$ cat src/rtl/dma_fifo_pkg.sv
// Shared constants and types for the DMA TLP FIFO control slice.
package dma_fifo_pkg;

    localparam int DMA_TLP_W       = 116;
    localparam int DMA_FIFO_AW     = 8;
    localparam int DMA_FIFO_DEPTH  = 256;
    localparam int DMA_FIFO_AFULL  = 240;

    typedef logic [DMA_TLP_W-1:0] tlp_word_t;

endpackage

$ cat src/rtl/dma_fifo_outbuf2.sv
// Two-entry output buffer that turns the one-cycle RAM read latency into a
// first-word-fall-through head. Captured words enter at the tail, the head is
// presented combinationally and leaves on a pop.
module dma_fifo_outbuf2
    import dma_fifo_pkg::*;
#(
    parameter int DATA_W = DMA_TLP_W
)(
    input  logic              clk_i,
    input  logic              rst_i,
    input  logic              capture_i,
    input  logic [DATA_W-1:0] captureData_i,
    input  logic              pop_i,
    output logic [DATA_W-1:0] headData_o,
    output logic              valid_o,
    output logic [1:0]        bufCount_o,
    output logic [1:0]        bufCountNext_o
);

    logic [DATA_W-1:0] entry_q [2];
    logic              headIdx_q, headIdx_d;
    logic              tailIdx_q, tailIdx_d;
    logic [1:0]        count_q, count_d;
    logic              doPop;

    // Index and occupancy bookkeeping; a simultaneous capture and pop cancel in the count.
    always_comb begin
        doPop     = pop_i & (count_q != 2'd0);
        headIdx_d = headIdx_q ^ doPop;
        tailIdx_d = tailIdx_q ^ capture_i;
        count_d   = count_q + {1'b0, capture_i} - {1'b0, doPop};
    end

    // Occupancy and index registers, cleared so stale entries are discarded on reset.
    always_ff @(posedge clk_i) begin
        if (rst_i) begin
            headIdx_q <= 1'b0;
            tailIdx_q <= 1'b0;
            count_q   <= 2'd0;
        end else begin
            headIdx_q <= headIdx_d;
            tailIdx_q <= tailIdx_d;
            count_q   <= count_d;
        end
    end

    // Storage only changes on a capture, so the head stays put while nothing arrives.
    always_ff @(posedge clk_i) begin
        if (capture_i) begin
            entry_q[tailIdx_q] <= captureData_i;
        end
    end

    assign headData_o     = entry_q[headIdx_q];
    assign valid_o        = (count_q != 2'd0);
    assign bufCount_o     = count_q;
    assign bufCountNext_o = count_d;

endmodule

$ cat src/rtl/dma_tlp_fifo_ctrl.sv
// Control for a 256-deep TLP FIFO around an external two-port RAM: write
// pointer, read prefetch into a two-entry buffer, occupancy and almost-full.
module dma_tlp_fifo_ctrl
    import dma_fifo_pkg::*;
#(
    parameter int DATA_W       = DMA_TLP_W,
    parameter int ADDR_W       = DMA_FIFO_AW,
    parameter int DEPTH        = DMA_FIFO_DEPTH,
    parameter int AFULL_THRESH = DMA_FIFO_AFULL
)(
    input  logic              clockCore,
    input  logic              resetCore,
    input  logic              inValid,
    output logic              inReady,
    input  logic [DATA_W-1:0] inData,
    output logic              outValid,
    input  logic              outReady,
    output logic [DATA_W-1:0] outData,
    output logic              ramEnableWrite,
    output logic [ADDR_W-1:0] ramAddressWrite,
    output logic [DATA_W-1:0] ramWriteData,
    output logic              ramEnableRead,
    output logic [ADDR_W-1:0] ramAddressRead,
    input  logic [DATA_W-1:0] ramReadData,
    output logic [ADDR_W:0]   level,
    output logic              almostFull
);

    localparam logic [ADDR_W:0] DEPTH_C = (ADDR_W+1)'(DEPTH);
    localparam logic [ADDR_W:0] AFULL_C = (ADDR_W+1)'(AFULL_THRESH);

    logic [ADDR_W-1:0] wrPtr_q, wrPtr_d;
    logic [ADDR_W-1:0] rdPtr_q, rdPtr_d;
    logic [ADDR_W:0]   ramCount_q, ramCount_d;
    logic [ADDR_W:0]   level_q, level_d;
    logic              rdInflight_q, rdInflight_d;
    logic              almostFull_q, almostFull_d;

    logic              push;
    logic              pop;
    logic              issue;
    logic              bufValid;
    logic [1:0]        bufCount;
    logic [1:0]        bufCountNext;
    logic [2:0]        pending;
    logic [DATA_W-1:0] bufHead;

    assign inReady  = (ramCount_q < DEPTH_C);
    assign push     = inValid & inReady;
    assign pop      = bufValid & outReady;
    assign pending  = {1'b0, bufCount} + {2'b00, rdInflight_q};

    // Issue a RAM read whenever the buffer plus the read already in flight leaves room, counting a pop this cycle as room.
    always_comb begin
        issue = (ramCount_q != '0) &
                ((pending < 3'd2) | ((pending == 3'd2) & pop));
    end

    // Next-state for pointers, RAM occupancy and the registered level/almost-full view.
    always_comb begin
        wrPtr_d      = wrPtr_q + ADDR_W'(push);
        rdPtr_d      = rdPtr_q + ADDR_W'(issue);
        ramCount_d   = ramCount_q + (ADDR_W+1)'(push) - (ADDR_W+1)'(issue);
        rdInflight_d = issue;
        level_d      = ramCount_d + (ADDR_W+1)'(rdInflight_d) + (ADDR_W+1)'(bufCountNext);
        almostFull_d = (level_d >= AFULL_C);
    end

    // State registers; reset drops the in-flight read so its returning data is never captured.
    always_ff @(posedge clockCore) begin
        if (resetCore) begin
            wrPtr_q      <= '0;
            rdPtr_q      <= '0;
            ramCount_q   <= '0;
            rdInflight_q <= 1'b0;
            level_q      <= '0;
            almostFull_q <= 1'b0;
        end else begin
            wrPtr_q      <= wrPtr_d;
            rdPtr_q      <= rdPtr_d;
            ramCount_q   <= ramCount_d;
            rdInflight_q <= rdInflight_d;
            level_q      <= level_d;
            almostFull_q <= almostFull_d;
        end
    end

    dma_fifo_outbuf2 #(
        .DATA_W (DATA_W)
    ) u_outbuf (
        .clk_i          (clockCore),
        .rst_i          (resetCore),
        .capture_i      (rdInflight_q),
        .captureData_i  (ramReadData),
        .pop_i          (pop),
        .headData_o     (bufHead),
        .valid_o        (bufValid),
        .bufCount_o     (bufCount),
        .bufCountNext_o (bufCountNext)
    );

    assign ramEnableWrite  = push;
    assign ramAddressWrite = wrPtr_q;
    assign ramWriteData    = inData;
    assign ramEnableRead   = issue;
    assign ramAddressRead  = rdPtr_q;
    assign outValid        = bufValid;
    assign outData         = bufHead;
    assign level           = level_q;
    assign almostFull      = almostFull_q;

endmodule

$ cat config.mk
export PLATFORM = asap7
export DESIGN_NAME = dma_tlp_fifo_ctrl
export DESIGN_NICKNAME = d
export VERILOG_FILES = /design/src/rtl/dma_fifo_pkg.sv /design/src/rtl/dma_fifo_outbuf2.sv /design/src/rtl/dma_tlp_fifo_ctrl.sv
export SDC_FILE = /design/constraint.sdc
export NUM_CORES = 1
export LEC_CHECK = 0
export ABC_AREA = 1
export BUFFER_PORTS_ARGS = -buffer_cell BUFx2_ASAP7_75t_R
export CORE_UTILIZATION = 47
export CORNER = BC
export DETAILED_ROUTE_END_ITERATION = 6
export MAX_ROUTING_LAYER = M5
export PLACE_DENSITY = 0.84
export SETUP_SLACK_MARGIN = 15.0
export SLEW_MARGIN = 20
export SYNTH_ARGS = -nofsm -noshare
export SYNTH_HDL_FRONTEND = slang
export SYNTH_SLANG_ARGS = --single-unit
$ cat constraint.sdc
# times in ps, capacitances in fF
create_clock -name clockCore -period 355 [get_ports clockCore]
set_input_delay 17.75 -clock clockCore [delete_from_list [all_inputs] [get_ports clockCore]]
set_output_delay 17.75 -clock clockCore [all_outputs]
set_load 3 [all_outputs]
Word level (Yosys, flattened, before mapping):

Memory sizes are Yosys's and may differ from the RTL's. A register that Yosys moved wholly into a read port is not among the register bits.
Cells that the tools add are included.

* input bits: 236
* word-level logic and storage cells: 36
* bits in writable memories: 232
* output and inout port bits: 262
* memories kept: 1
* register bits: 40

* bitwise operators: 8
* eq/ne operators: 1
* order comparisons: 3
* reduce and logical (&&, ||, !) cells: 2
* multiplexer cells: 3
* add/sub/neg operators: 9

Memory list
* u_outbuf.entry_q: words 2, bits a word 116, read ports 1, clocked after Yosys merged registers in 1, wr ports 1, line dma_fifo_outbuf2.sv:20 `logic [DATA_W-1:0] entry_q [2];`

Operators by type and width (number)
* 9-bit by 1-bit adder with 9-bit output: 2
* 8-bit by 1-bit adder with 8-bit output: 2
* 9-bit by 2-bit adder with 9-bit output: 1
* 9-bit by 8-bit greater-or-equal comparator with 1-bit output, second input constant: 1
* 9-bit < comparator, second input constant: 1
* 9-bit nonzero test: 1
* 9-bit by 1-bit subtractor with 9-bit output: 1
* 1-bit bitwise AND: 5
* 2-bit by 1-bit adder with 3-bit output: 1
* 3-bit by 2-bit equality test with 1-bit output, second input constant: 1
* 3-bit by 2-bit < comparator with 1-bit output, second input constant: 1
* 1-bit two-way mux: 3
* 2-bit by 1-bit adder with 2-bit output: 1
* 2-bit nonzero test: 1
* 2-bit by 1-bit subtractor with 2-bit output: 1
* 1-bit bitwise XOR: 2
* 1-bit OR: 1

Depth between registers and ports, before layout:

Gate-level depths: netlist (run 1).

* word-level depth: 9
* depth in mapped cells: 18

Cells and area by module:

From an unflattened synthesis (run 1), not the netlist that was laid out.

* cells, all modules: 1540
* area, all modules: 187.980 um2

By module, submodules not included
* dma_fifo_outbuf2: area each 146.894 um2, seq. area each 68.818 um2, times used 1, cells each 1156
* dma_tlp_fifo_ctrl: area each 41.086 um2, seq. area each 10.498 um2, times used 1, cells each 384

Least setup slack after synthesis (run 1):

OpenSTA, ideal clock, no wires.

* path type: register to register
* from: register ramCount_q[1]
* to: register almostFull_q (netlist: almostFull)
* slack: -2.6 ps
* cell stages (with the launch flop): 18
* buffers on the path: 0
* data arrival time: 346.6 ps
* path through: DFFHQNx1 NAND2x1 NOR2x1 NAND2x1 OAI21x1 NOR2x2 OAI21x1 INVx3 FAx1 INVx1 FAx1 NOR2x1 INVx1 OAI21x1 NAND2x2 NOR2x1 OAI21x1 OAI21x1

* word-level cells in the longest chain between the ends: 7
* elaborated cells between the ends (all ways): 9

RTL lines
* start: declaration: line dma_tlp_fifo_ctrl.sv:34 `logic [ADDR_W:0] ramCount_q, ramCount_d;`
* start signal: assignment: line dma_tlp_fifo_ctrl.sv:81 `ramCount_q <= ramCount_d;`
* 9-bit < comparator: line dma_tlp_fifo_ctrl.sv:48 `assign inReady = (ramCount_q < DEPTH_C);`
* 1-bit bitwise AND: line dma_tlp_fifo_ctrl.sv:49 `assign push = inValid & inReady;`
* 9-bit by 1-bit adder with 9-bit output: line dma_tlp_fifo_ctrl.sv:63 `ramCount_d = ramCount_q + (ADDR_W+1)'(push) - (ADDR_W+1)'(issue);`
* 9-bit by 1-bit subtractor with 9-bit output (*): line dma_tlp_fifo_ctrl.sv:63
* via ramCount_d[1]: line dma_tlp_fifo_ctrl.sv:34
* 9-bit by 1-bit adder with 9-bit output (*): line dma_tlp_fifo_ctrl.sv:65 `level_d = ramCount_d + (ADDR_W+1)'(rdInflight_d) + (ADDR_W+1)'(bufCountNext);`
* 9-bit by 2-bit adder with 9-bit output (*): line dma_tlp_fifo_ctrl.sv:65
* 9-bit by 8-bit greater-or-equal comparator with 1-bit output (*): line dma_tlp_fifo_ctrl.sv:66 `almostFull_d = (level_d >= AFULL_C);`
* end signal: assignment: line dma_tlp_fifo_ctrl.sv:84 `almostFull_q <= almostFull_d;`
* end: declaration: line dma_tlp_fifo_ctrl.sv:37 `logic almostFull_q, almostFull_d;`

The timed path passes the listed nets; every way through them passes the cells marked *.
A chain may end at the register's enable or synchronous reset.

Worst setup path after layout (run 1):

* from: register u_outbuf.count_q[0] (netlist: u_outbuf.bufCount_o[0])
* to: register almostFull_q (netlist: almostFull)

* word-level cells in the longest chain between the ends: 9
* elaborated cells between the ends (all ways): 15

RTL lines
* start: declaration: line dma_fifo_outbuf2.sv:23 `logic [1:0] count_q, count_d;`
* start signal: assignment: line dma_fifo_outbuf2.sv:43 `count_q <= count_d;`
* branches (longest 3 deep; another with 2-bit by 1-bit adder with 3-bit output)
* 1-bit OR (*): line dma_tlp_fifo_ctrl.sv:56 `((pending < 3'd2) | ((pending == 3'd2) & pop));`
* 1-bit bitwise AND (*): line dma_tlp_fifo_ctrl.sv:55 `issue = (ramCount_q != '0) &`
* 9-bit by 1-bit subtractor with 9-bit output (*): line dma_tlp_fifo_ctrl.sv:63
* via ramCount_d[1]: line dma_tlp_fifo_ctrl.sv:34
* 9-bit by 1-bit adder with 9-bit output (*): line dma_tlp_fifo_ctrl.sv:65
* 9-bit by 2-bit adder with 9-bit output (*): line dma_tlp_fifo_ctrl.sv:65
* 9-bit by 8-bit greater-or-equal comparator with 1-bit output (*): line dma_tlp_fifo_ctrl.sv:66

Mark *: on every way through the listed nets, which the timed path passes.

==> metrics, run 1 <==
starting density of the core 0.476; Yosys cell types 25; Slew Limit Fails 0; Mapped Area 181 um2; Clock Sinks 272; DPL Wire Length 2630 um; H-tree depth 1; top cell family by delay on the critical path simple AND/OR/NAND/NOR gates; clk buf depth 3; setup slack, reg-to-reg 26 ps; first-pass GRT wire length 6860 um; setup ws final approximately 26 ps; status finished, final reports clean; die footprint between 400 and 500 um2; max frequency 3040 MHz; Port Buffers 265; DRT Pass-1 Iters 4; Slew HR 0.280; WL final 5210 um; Setup Skew 5.57 ps; Power Density 29400 nW/um2; Die Width 21.6 um; r2r worst-path depth 14; top cell type's share of synthesized area 0.439; unrepaired setup endpoints after global routing false; clock-pin slew on the worst setup and hold paths about 12 ps; Pleak between 100 and 150 nW; gate count of the mapped netlist roughly 1500; #FFs+latches synth 272; # diodes 0; pre-CTS setup slack 10.0 ps; Skew-Pair Late Insertion Delay approximately 77 ps; RD Place Congestion 0.596; crit path DAT 395 ps; net count after synthesis around 1800; clk root buf BUFx4; Worst Max-Slew Pin Slew ~230 ps; Final setup viols 0; CP max stage cell DFFHQNx2; Core Region 380 um2; worst path required time between 400 and 500 ps; commonest cells in the netlist AO21x1 (350), NOR2x1 (275), DFFHQNx1 (272); worst path bufs/invs 3; area share of fa/ha/maj cells after synthesis 0.00339; total power 7.15 mW; WL per Instance 2.17 um; Final Hold Viols 0; Max stage delay on crit path ~50 ps; Async SR Flop Fraction 0; hold path cells 6; crit-path cells OAI21x1, OAI21x1, OAI21x1, NOR2x2, OAI21x1, INVx3, FAx1, BUFx3, INVx1, FAx1, NOR2x1, NAND3x1, NOR3x1, OAI21x1; share of cells above drive strength 1 0.451; simple-gate share of the synthesized area 0.218; number of max-cap violations 0; vias per inst 6.79; largest family of logic cells by synthesized area simple AND/OR/NAND/NOR gates; Iteration-0 DRC Markers 283; CP startpoint kind flop; GRT Overall Usage 0.144; cell type with the highest aggregate area in the netlist DFFHQNx1; DRC 0; pin count of the biggest net entering global routing between 100 and 150; Setup TNS 0 ps; VDD IR max 0.00736 V; Hold Crit Class in2reg; Layout Area Growth over Synthesis 34.6%; crit path max fanout 4; YS warnings 1; fin nets 2468; Post-DRT Antenna Nets 0; Die H 21.6 um; post-synthesis xor/xnor area fraction 0.0160; Worst setup EP type flop; Synth Flop Type DFFHQNx1; vias in the first global route 14200; Overflow after GRT 0; most numerous cell on the critical path OAI21x1; crit path kind reg2reg; dominant cells by area after synthesis DFFHQNx1 (44%), AO21x1 (17%), NOR2x1 (13%), BUFx2 (8.4%), AND3x1 (6.3%); Period minus WS final 329 ps; Ports between 400 and 500; Seq/Total Area, Yosys 0.439; CTS buffer count 31; via count around 16000; row count 72; Worst path depth 14; post-route clock period utilization 0.926; Syn Area/Cell 0.120 um2; count leader, synth AO21x1; TritonCTS clock tree built; post-synthesis compound-gate area fraction 0.197
[layout by cell type (no fill, tap or decap), types with 3 or more instances in the layout]
cell / instances
OA21x2: 20
XNOR2x2: 5
FAx1: 3
XOR2x2: 12
INVx1: 166
BUFx6f: 7
NAND2x1: 14
BUFx3: 38
DFFHQNx1: 266
BUFx2: 869
BUFx8: 28
AND3x1: 131
INVx3: 3
BUFx4f: 4
BUFx4: 3
DFFHQNx2: 5
AOI21x1: 12
OAI21x1: 13
NOR3x1: 3
AO21x1: 350
NOR2x1: 274
NAND2x2: 5
AND2x2: 11
[worst paths after layout]
| kind | end | from |
|---|---|---|
| max | almostFull$_SDFF_PP0_ | u_outbuf.bufCount_o[0]$_SDFF_PP0_ |
| max reg2reg | almostFull$_SDFF_PP0_ | u_outbuf.bufCount_o[0]$_SDFF_PP0_ |
| min reg2reg | u_outbuf.entry_q[0][38]$_DFFE_PP_ | u_outbuf.entry_q[0][38]$_DFFE_PP_ |
| min | u_outbuf.entry_q[0][14]$_DFFE_PP_ | ramReadData[14] |
[timing repair]
item	CTS	global route
pin swaps	4	5
cloned	0	0
resized for setup	2	0
hold buffers	362	221
setup endpoints to repair	4	5
setup buffers	1	8
hold endpoints to repair	253	238
[metal layers]
layer	up-vias	part of all wire	routed length [um]	GRT usage
M7	-	0	0	-
M2	8318	0.29	1530	0.223
M6	0	0	0	-
M3	1345	0.51	2650	0.234
M1	6142	-	-	-
M4	466	0.14	721	0.0480
M5	0	0.060	314	0.0343
[stage by stage]
stage	util	cells	instance area, um2	hold WS, ps
after floorplan	-	1512	181	16.4
after global placement	0.508	1748	193	34.5
after detailed placement	0.508	1748	193	34.5
after CTS	0.596	2168	227	-32.0
after global routing	0.641	2397	243	-0.989
final	0.641	2397	243	3.10
[registers in the layout (all words and copies together) (netlist names)]
register / cells
u_outbuf.tailIdx_q: 1
u_outbuf.bufCount_o: 2
ramAddressRead: 8
rdInflight_q: 1
u_outbuf.headIdx_q: 1
almostFull: 1
u_outbuf.entry_q: 232
level: 9
ramCount_q: 9
ramAddressWrite: 8
[area by class of cell]
cell class | count | area [um2]
multi-input cells | 861 | 78.9
flip-flops and latches | 272 | 79.4
well taps | 144 | 4.20
clock inverters | 1 | 0.0729
repair buffers | 893 | 66.2
clock buffers | 56 | 7.20
fillers | 1413 | 137
inverters | 170 | 7.52
[logic make-up (layout without fill, tap and decap cells)]
family | count (synthesis) | count (layout)
compound gates | 396 | 396
xor+xnor | 18 | 18
fa+ha+maj | 3 | 3
buf+inv | 379 | 1120
flops | 272 | 272
simple gates | 444 | 444
[worst reg2reg max path, stage by stage, from the launching register on]
cell	delay [ps]
DFFHQNx2	50
OAI21x1	16
OAI21x1	16
OAI21x1	13
NOR2x2	17
OAI21x1	18
INVx3	11
FAx1	30
BUFx3	18
INVx1	8
FAx1	26
NOR2x1	30
NAND3x1	30
NOR3x1	23
OAI21x1	13
[report_power, final]
part | switching, mW | internal, mW | leakage (nW)
Clock | 0.414 | 0.481 | 5.80
Combinational | 1.93 | 1.82 | 94.0
Sequential | 0.350 | 2.16 | 43.0
No activity file was read; power rests on OpenSTA's default activity.
==> inputs of run 2 (changes only) <==
Settings changed: CORE_UTILIZATION 47 to 48, CTS_BUF_LIST set to BUFx4_ASAP7_75t_R, PLACE_DENSITY 0.84 to 0.85.
==> metrics, run 2 (synthesis gave the netlist of run 1 again) <==
Iteration-0 DRC Markers 317 (+12%); crit-path cells INVx2, BUFx6f, NAND2x2, BUFx6f, AO21x1; GRT Overall Usage 0.150 (+0.00536); crit path max fanout 118 (+114); final core occ 0.639 (-0.00142); Post-DRT Antenna Nets 0 (unchanged); failing checks slew limit, setup timing; vias per inst 6.75 (-0.53%); clock power share 0.124 (about the same); Net Sw Power 2.68 mW (-0.56%); fillcell total 1411 (-0.14%); first-pass GRT wire length 6990 um (+1.9%); Hold Crit Class in2reg; H-tree depth 2 (+1); pre-CTS setup slack 8.12 ps (-1.88 ps); share of cells above drive strength 1 0.434 (-0.0178); clk buf depth 3 (unchanged); unrepaired setup endpoints after global routing false; commonest non-fill, non-tap cells in the layout BUFx2 (766), AO21x1 (350), NOR2x1 (274); sequential share of power 0.352 (about the same); power share of the combinational group 0.524 (about the same); DRT Pass-1 Iters 4 (unchanged); DPL Wire Length 2590 um (-1.3%); WL final 4920 um (-5.5%); CP max stage cell NAND2x2; Ports 498 (unchanged); clk root buf BUFx4; die footprint 458 um2 (-1.9%); Max stage delay on crit path 82 ps (+32 ps); Int Power 4.41 mW (-1.1%); Worst Max-Slew Pin Slew 465 ps (+234 ps); Biggest register u_outbuf.entry_q; fin nets 2395 (-3.0%); Sw Ratio 0.378 (+0.00139); CTS buffer count 46 (+48%); clock-pin slew on the worst setup and hold paths 14 ps (+2 ps); Clock Sinks 272 (unchanged); pin count of the biggest net entering global routing 119 (-0.83%); row count 71 (-1.4%); Worst setup EP type flop; VDD IR max 0.00722 V (-1.9%); number of max-cap violations 0 (unchanged); max frequency 2820 MHz (-7.4%); Final Hold Viols 0 (unchanged); Skew-Pair Late Insertion Delay 72 ps (-5 ps); crit path kind reg2reg; Port Buffers 265 (unchanged); Layout Area Growth over Synthesis 31.0%; status finished, violations left; Period minus WS final 355 ps (+26.3 ps); Overflow after GRT 0 (unchanged); commonest non-fill, non-tap cell in the layout BUFx2; Pleak 138 nW (-3.3%); crit path DAT 418 ps (+22 ps); vias in the first global route 14500 (+2.4%); Largest register FFs 232 (unchanged); starting density of the core 0.488 (+0.0121); RD Place Congestion 0.587 (-1.5%); Core Region 371 um2 (-2.5%); Die Width 21.4 um (-0.95%); Die H 21.4 um (-0.95%); via count 15700 (-3.5%); Setup Skew 4.21 ps (-1.36 ps); DRC 0 (unchanged); most numerous cell on the critical path BUFx6f; Slew HR -0.453 (-0.733); post-route clock period utilization 1.00 (+0.0741); Slew Limit Fails 80 (+80); Power Density 29900 nW/um2 (+1.8%); # diodes 0 (unchanged); CP startpoint kind flop; setup ws final -0.215 ps (-26.3 ps); Final setup viols 2 (+2); TritonCTS clock tree built; WL per Instance 2.12 um (-2.7%); worst path required time 417 ps (-4 ps)
## run 2: cell types whose count changed in the layout (fill, tap and decap cells not counted), moves of 4 or more
cell,change
BUFx2,-103
BUFx4,+62
BUFx8,-28
INVx2,+10
BUFx3,-6
BUFx4f,-4
## run 2: final timing paths
| kind | from | endpoint | slack (ps) | cells past startpoint |
|---|---|---|---|---|
| worst min register to register | u_outbuf.entry_q[0][49]$_DFFE_PP_ | u_outbuf.entry_q[0][49]$_DFFE_PP_ | 45 | 2 |
| worst max register to register | rdInflight_q$_SDFF_PP0_ | u_outbuf.entry_q[0][40]$_DFFE_PP_ | -0.2 | 5 |
| worst min-delay path | ramReadData[56] | u_outbuf.entry_q[0][56]$_DFFE_PP_ | 5 | 6 |
| worst max-delay path | rdInflight_q$_SDFF_PP0_ | u_outbuf.entry_q[0][40]$_DFFE_PP_ | -0.2 | 5 |
## run 2: power by group through the flow
stage          Sequential (mW)  Clock [mW]  Combinational [mW]
4_1_cts                   2.48       0.870                3.55
3_5_place_dp              2.52           0                3.20
3_3_place_gp              2.51           0                3.17
2_1_floorplan             2.49           0                2.63
5_1_grt                   2.52       0.913                3.84
6_report                  2.50       0.876                3.71
## run 2: per-layer routing
layer	up-vias	global-route usage	wire length (um)
M5	0	0.0417	300
M6	0	-	0
M2	8012	0.230	1460
M3	1219	0.239	2480
M1	5999	-	-
M4	475	0.0518	686
M7	-	-	0
## run 2: per-stage QoR
stage	setup TNS, ps	power, mW	cell area (um2)	cells	hold slack, ps
2_1_floorplan	0	5.12	181	1512	16.4
3_3_place_gp	0	5.68	193	1744	34.5
3_5_place_dp	0	5.72	193	1744	34.5
4_1_cts	0	6.90	227	2186	-27.6
5_1_grt	0	7.28	237	2326	-0.764
6_report	-0.412	7.08	237	2326	4.55
## run 2: final cells by class
type / instances / area [um2] / area share
well taps: 142 / 4.14 / 0.0175
inverters: 170 / 7.52 / 0.0318
repair buffers: 805 / 59.7 / 0.252
clock buffers: 65 / 6.63 / 0.0280
clock inverters: 11 / 0.656 / 0.00277
flip-flops and latches: 272 / 79.4 / 0.335
multi-input cells: 861 / 78.9 / 0.333
## run 2: critical path, delay by kind of cell, from the launching register on
family	cells	cell delay [ps]
AND/OR/NAND/NOR	1	82
buffers and inverters	3	68
flip-flops	1	43
AO/OA/AOI/OAI	1	25
## run 2: timing repair
| item | in CTS | in global routing |
|---|---|---|
| setup buffers | 1 | 4 |
| hold endpoints to repair | 250 | 232 |
| gates resized for setup | 0 | 1 |
| pin swaps | 1 | 3 |
| hold buffers | 365 | 136 |
| setup endpoints to repair | 2 | 5 |
==> inputs of run 3 (changes only) <==
Settings changed: CORE_ASPECT_RATIO set to 1.2.
==> metrics, run 3 (synthesis gave the netlist of run 1 again) <==
RD Place Congestion 0.617 (+5.0%); Max stage delay on crit path 51 ps (-30 ps); starting density of the core 0.486 (-0.00168); row count 78 (+9.9%); failing checks slew limit; worst path bufs/invs 2 (-1); Sw Ratio 0.378 (+0.000383); Ports 498 (unchanged); H-tree depth 2 (unchanged); post-route clock period utilization 0.919 (-0.0813); clk buf depth 3 (unchanged); Slew HR -0.392 (+0.0608); Pleak 136 nW (-1.5%); Worst Max-Slew Pin Slew 445 ps (-19.5 ps); Skew-Pair Late Insertion Delay 72 ps (about the same); Power Density 30000 nW/um2 (+0.21%); DPL Wire Length 2540 um (-2.1%); number of max-cap violations 0 (unchanged); Core Region 372 um2 (+0.35%); vias per inst 6.72 (-0.49%); via count 15400 (-1.7%); WL per Instance 2.07 um (-2.0%); share of cells above drive strength 1 0.422 (-0.0114); power share of the combinational group 0.524 (about the same); CP max stage cell DFFHQNx2; crit path max fanout 4 (-97%); Worst setup EP type flop; Setup TNS 0 ps (+0.412 ps); Net Sw Power 2.65 mW (-0.89%); Period minus WS final 326 ps (-28.9 ps); max frequency 3060 MHz (+8.8%); unrepaired setup endpoints after global routing false; crit path kind reg2reg; DRT Pass-1 Iters 5 (+1); commonest non-fill, non-tap cell in the layout BUFx2; final core occ 0.629 (-0.00985); worst path required time 412 ps (-5 ps); Iteration-0 DRC Markers 330 (+4.1%); WL final 4770 um (-3.2%); commonest non-fill, non-tap cells in the layout BUFx2 (736), AO21x1 (350), NOR2x1 (274); # diodes 0 (unchanged); Hold Slack 4.93 ps (+0.383 ps); Port Buffers 265 (unchanged); VDD IR max 0.00899 V (+25%); GRT Overall Usage 0.148 (-0.00134); Slew Limit Fails 83 (+3.8%); DP Cell Count 1755 (+0.63%); Layout Area Growth over Synthesis 29.4%; pin count of the biggest net entering global routing 119 (unchanged); crit-path cells OAI21x1, OAI21x1, OAI21x1, NOR2x2, OAI21x1, INVx3, FAx1, INVx1, FAx1, NOR2x1, NAND2x2, XNOR2x2, NOR2x1; CTS buffer count 45 (-2.2%); DRC 0 (unchanged); clock-pin slew on the worst setup and hold paths 15 ps (about the same); Overflow after GRT 0 (unchanged); fillcell total 1499 (+6.2%); clk root buf BUFx4; Post-Layout Cell Count 2297 (-1.2%); Worst path depth 13 (+8); sequential share of power 0.357 (+0.005); Hold Crit Class in2reg; Post-DRT Antenna Nets 0 (unchanged); Final setup viols 0 (-2); Largest register FFs 232 (unchanged); Clock Sinks 272 (unchanged); crit path DAT 384 ps (-34 ps); most numerous cell on the critical path OAI21x1; clock power share 0.119 (-0.005); Int Power 4.36 mW (-1.1%); Die Width 19.7 um (-7.9%); hold path cells 6 (unchanged); CP startpoint kind flop; Final Hold Viols 0 (unchanged); r2r worst-path depth 13 (+8); Setup Skew 5.76 ps (+1.55 ps); vias in the first global route 14500 (-0.30%); Die H 23.3 um (+8.7%); die footprint 459 um2 (about the same); first-pass GRT wire length 6920 um (-1.1%); top cell family by delay on the critical path simple AND/OR/NAND/NOR gates; TritonCTS clock tree built; Biggest register u_outbuf.entry_q; status finished, violations left; fin nets 2358 (-1.5%)
run 3: per-layer routing:
| layer | share of wire | vias up | routed length (um) | GRT usage |
|---|---|---|---|---|
| M6 | 0 | 0 | 0 | - |
| M2 | 0.31 | 7867 | 1460 | 0.219 |
| M3 | 0.51 | 1204 | 2430 | 0.252 |
| M5 | 0.065 | 0 | 311 | 0.0418 |
| M1 | - | 5918 | - | - |
| M7 | 0 | - | 0 | - |
| M4 | 0.12 | 444 | 564 | 0.0403 |
run 3: what timing repair did:
action                     in CTS  in global routing
cloned                          0                  0
pin swaps                       1                  4
setup endpoints to repair       2                  4
hold endpoints to repair      247                211
hold buffers                  366                105
resized for setup               0                  1
setup buffers                   1                  1
run 3: worst min-delay path: cells and delay by family:
family / cells / cell delay [ps]
compound gates: 1 / 12
buf+inv: 4 / 47
simple gates: 1 / 12
run 3: final cells by class:
class | instances | area [um2] | share of cell area
flip-flops and latches | 272 | 79.4 | 0.339
inverters | 170 | 7.52 | 0.0321
multi-input cells | 861 | 78.9 | 0.337
repair buffers | 769 | 57.0 | 0.244
well taps | 156 | 4.55 | 0.0194
clock buffers | 61 | 6.23 | 0.0266
clock inverters | 8 | 0.467 | 0.00199
run 3: through the flow:
| step | area [um2] | worst slack (ps) | total power [mW] |
|---|---|---|---|
| 2_1_floorplan | 181 | 6.12 | 5.12 |
| 3_3_place_gp | 193 | 18.0 | 5.68 |
| 3_5_place_dp | 193 | 10.6 | 5.72 |
| 4_1_cts | 226 | 17.1 | 6.86 |
| 5_1_grt | 234 | 15.0 | 7.21 |
| 6_report | 234 | 28.7 | 7.01 |
run 3: path summary, 6_finish.rpt:
path | startpoint | endpoint | slack [ps]
setup / recovery | u_outbuf.bufCount_o[0]$_SDFF_PP0_ | level[5]$_SDFF_PP0_ | 29
hold / removal | ramReadData[106] | u_outbuf.entry_q[0][106]$_DFFE_PP_ | 5
setup reg to reg | u_outbuf.bufCount_o[0]$_SDFF_PP0_ | level[5]$_SDFF_PP0_ | 29
hold reg to reg | u_outbuf.entry_q[0][1]$_DFFE_PP_ | u_outbuf.entry_q[0][1]$_DFFE_PP_ | 45
run 3: power by group through the flow:
stage | clock network (mW) | logic [mW] | registers [mW]
after floorplan | 0 | 2.63 | 2.49
after global placement | 0 | 3.16 | 2.52
after detailed placement | 0 | 3.19 | 2.53
after CTS | 0.825 | 3.54 | 2.49
after global routing | 0.877 | 3.80 | 2.53
final | 0.832 | 3.68 | 2.50
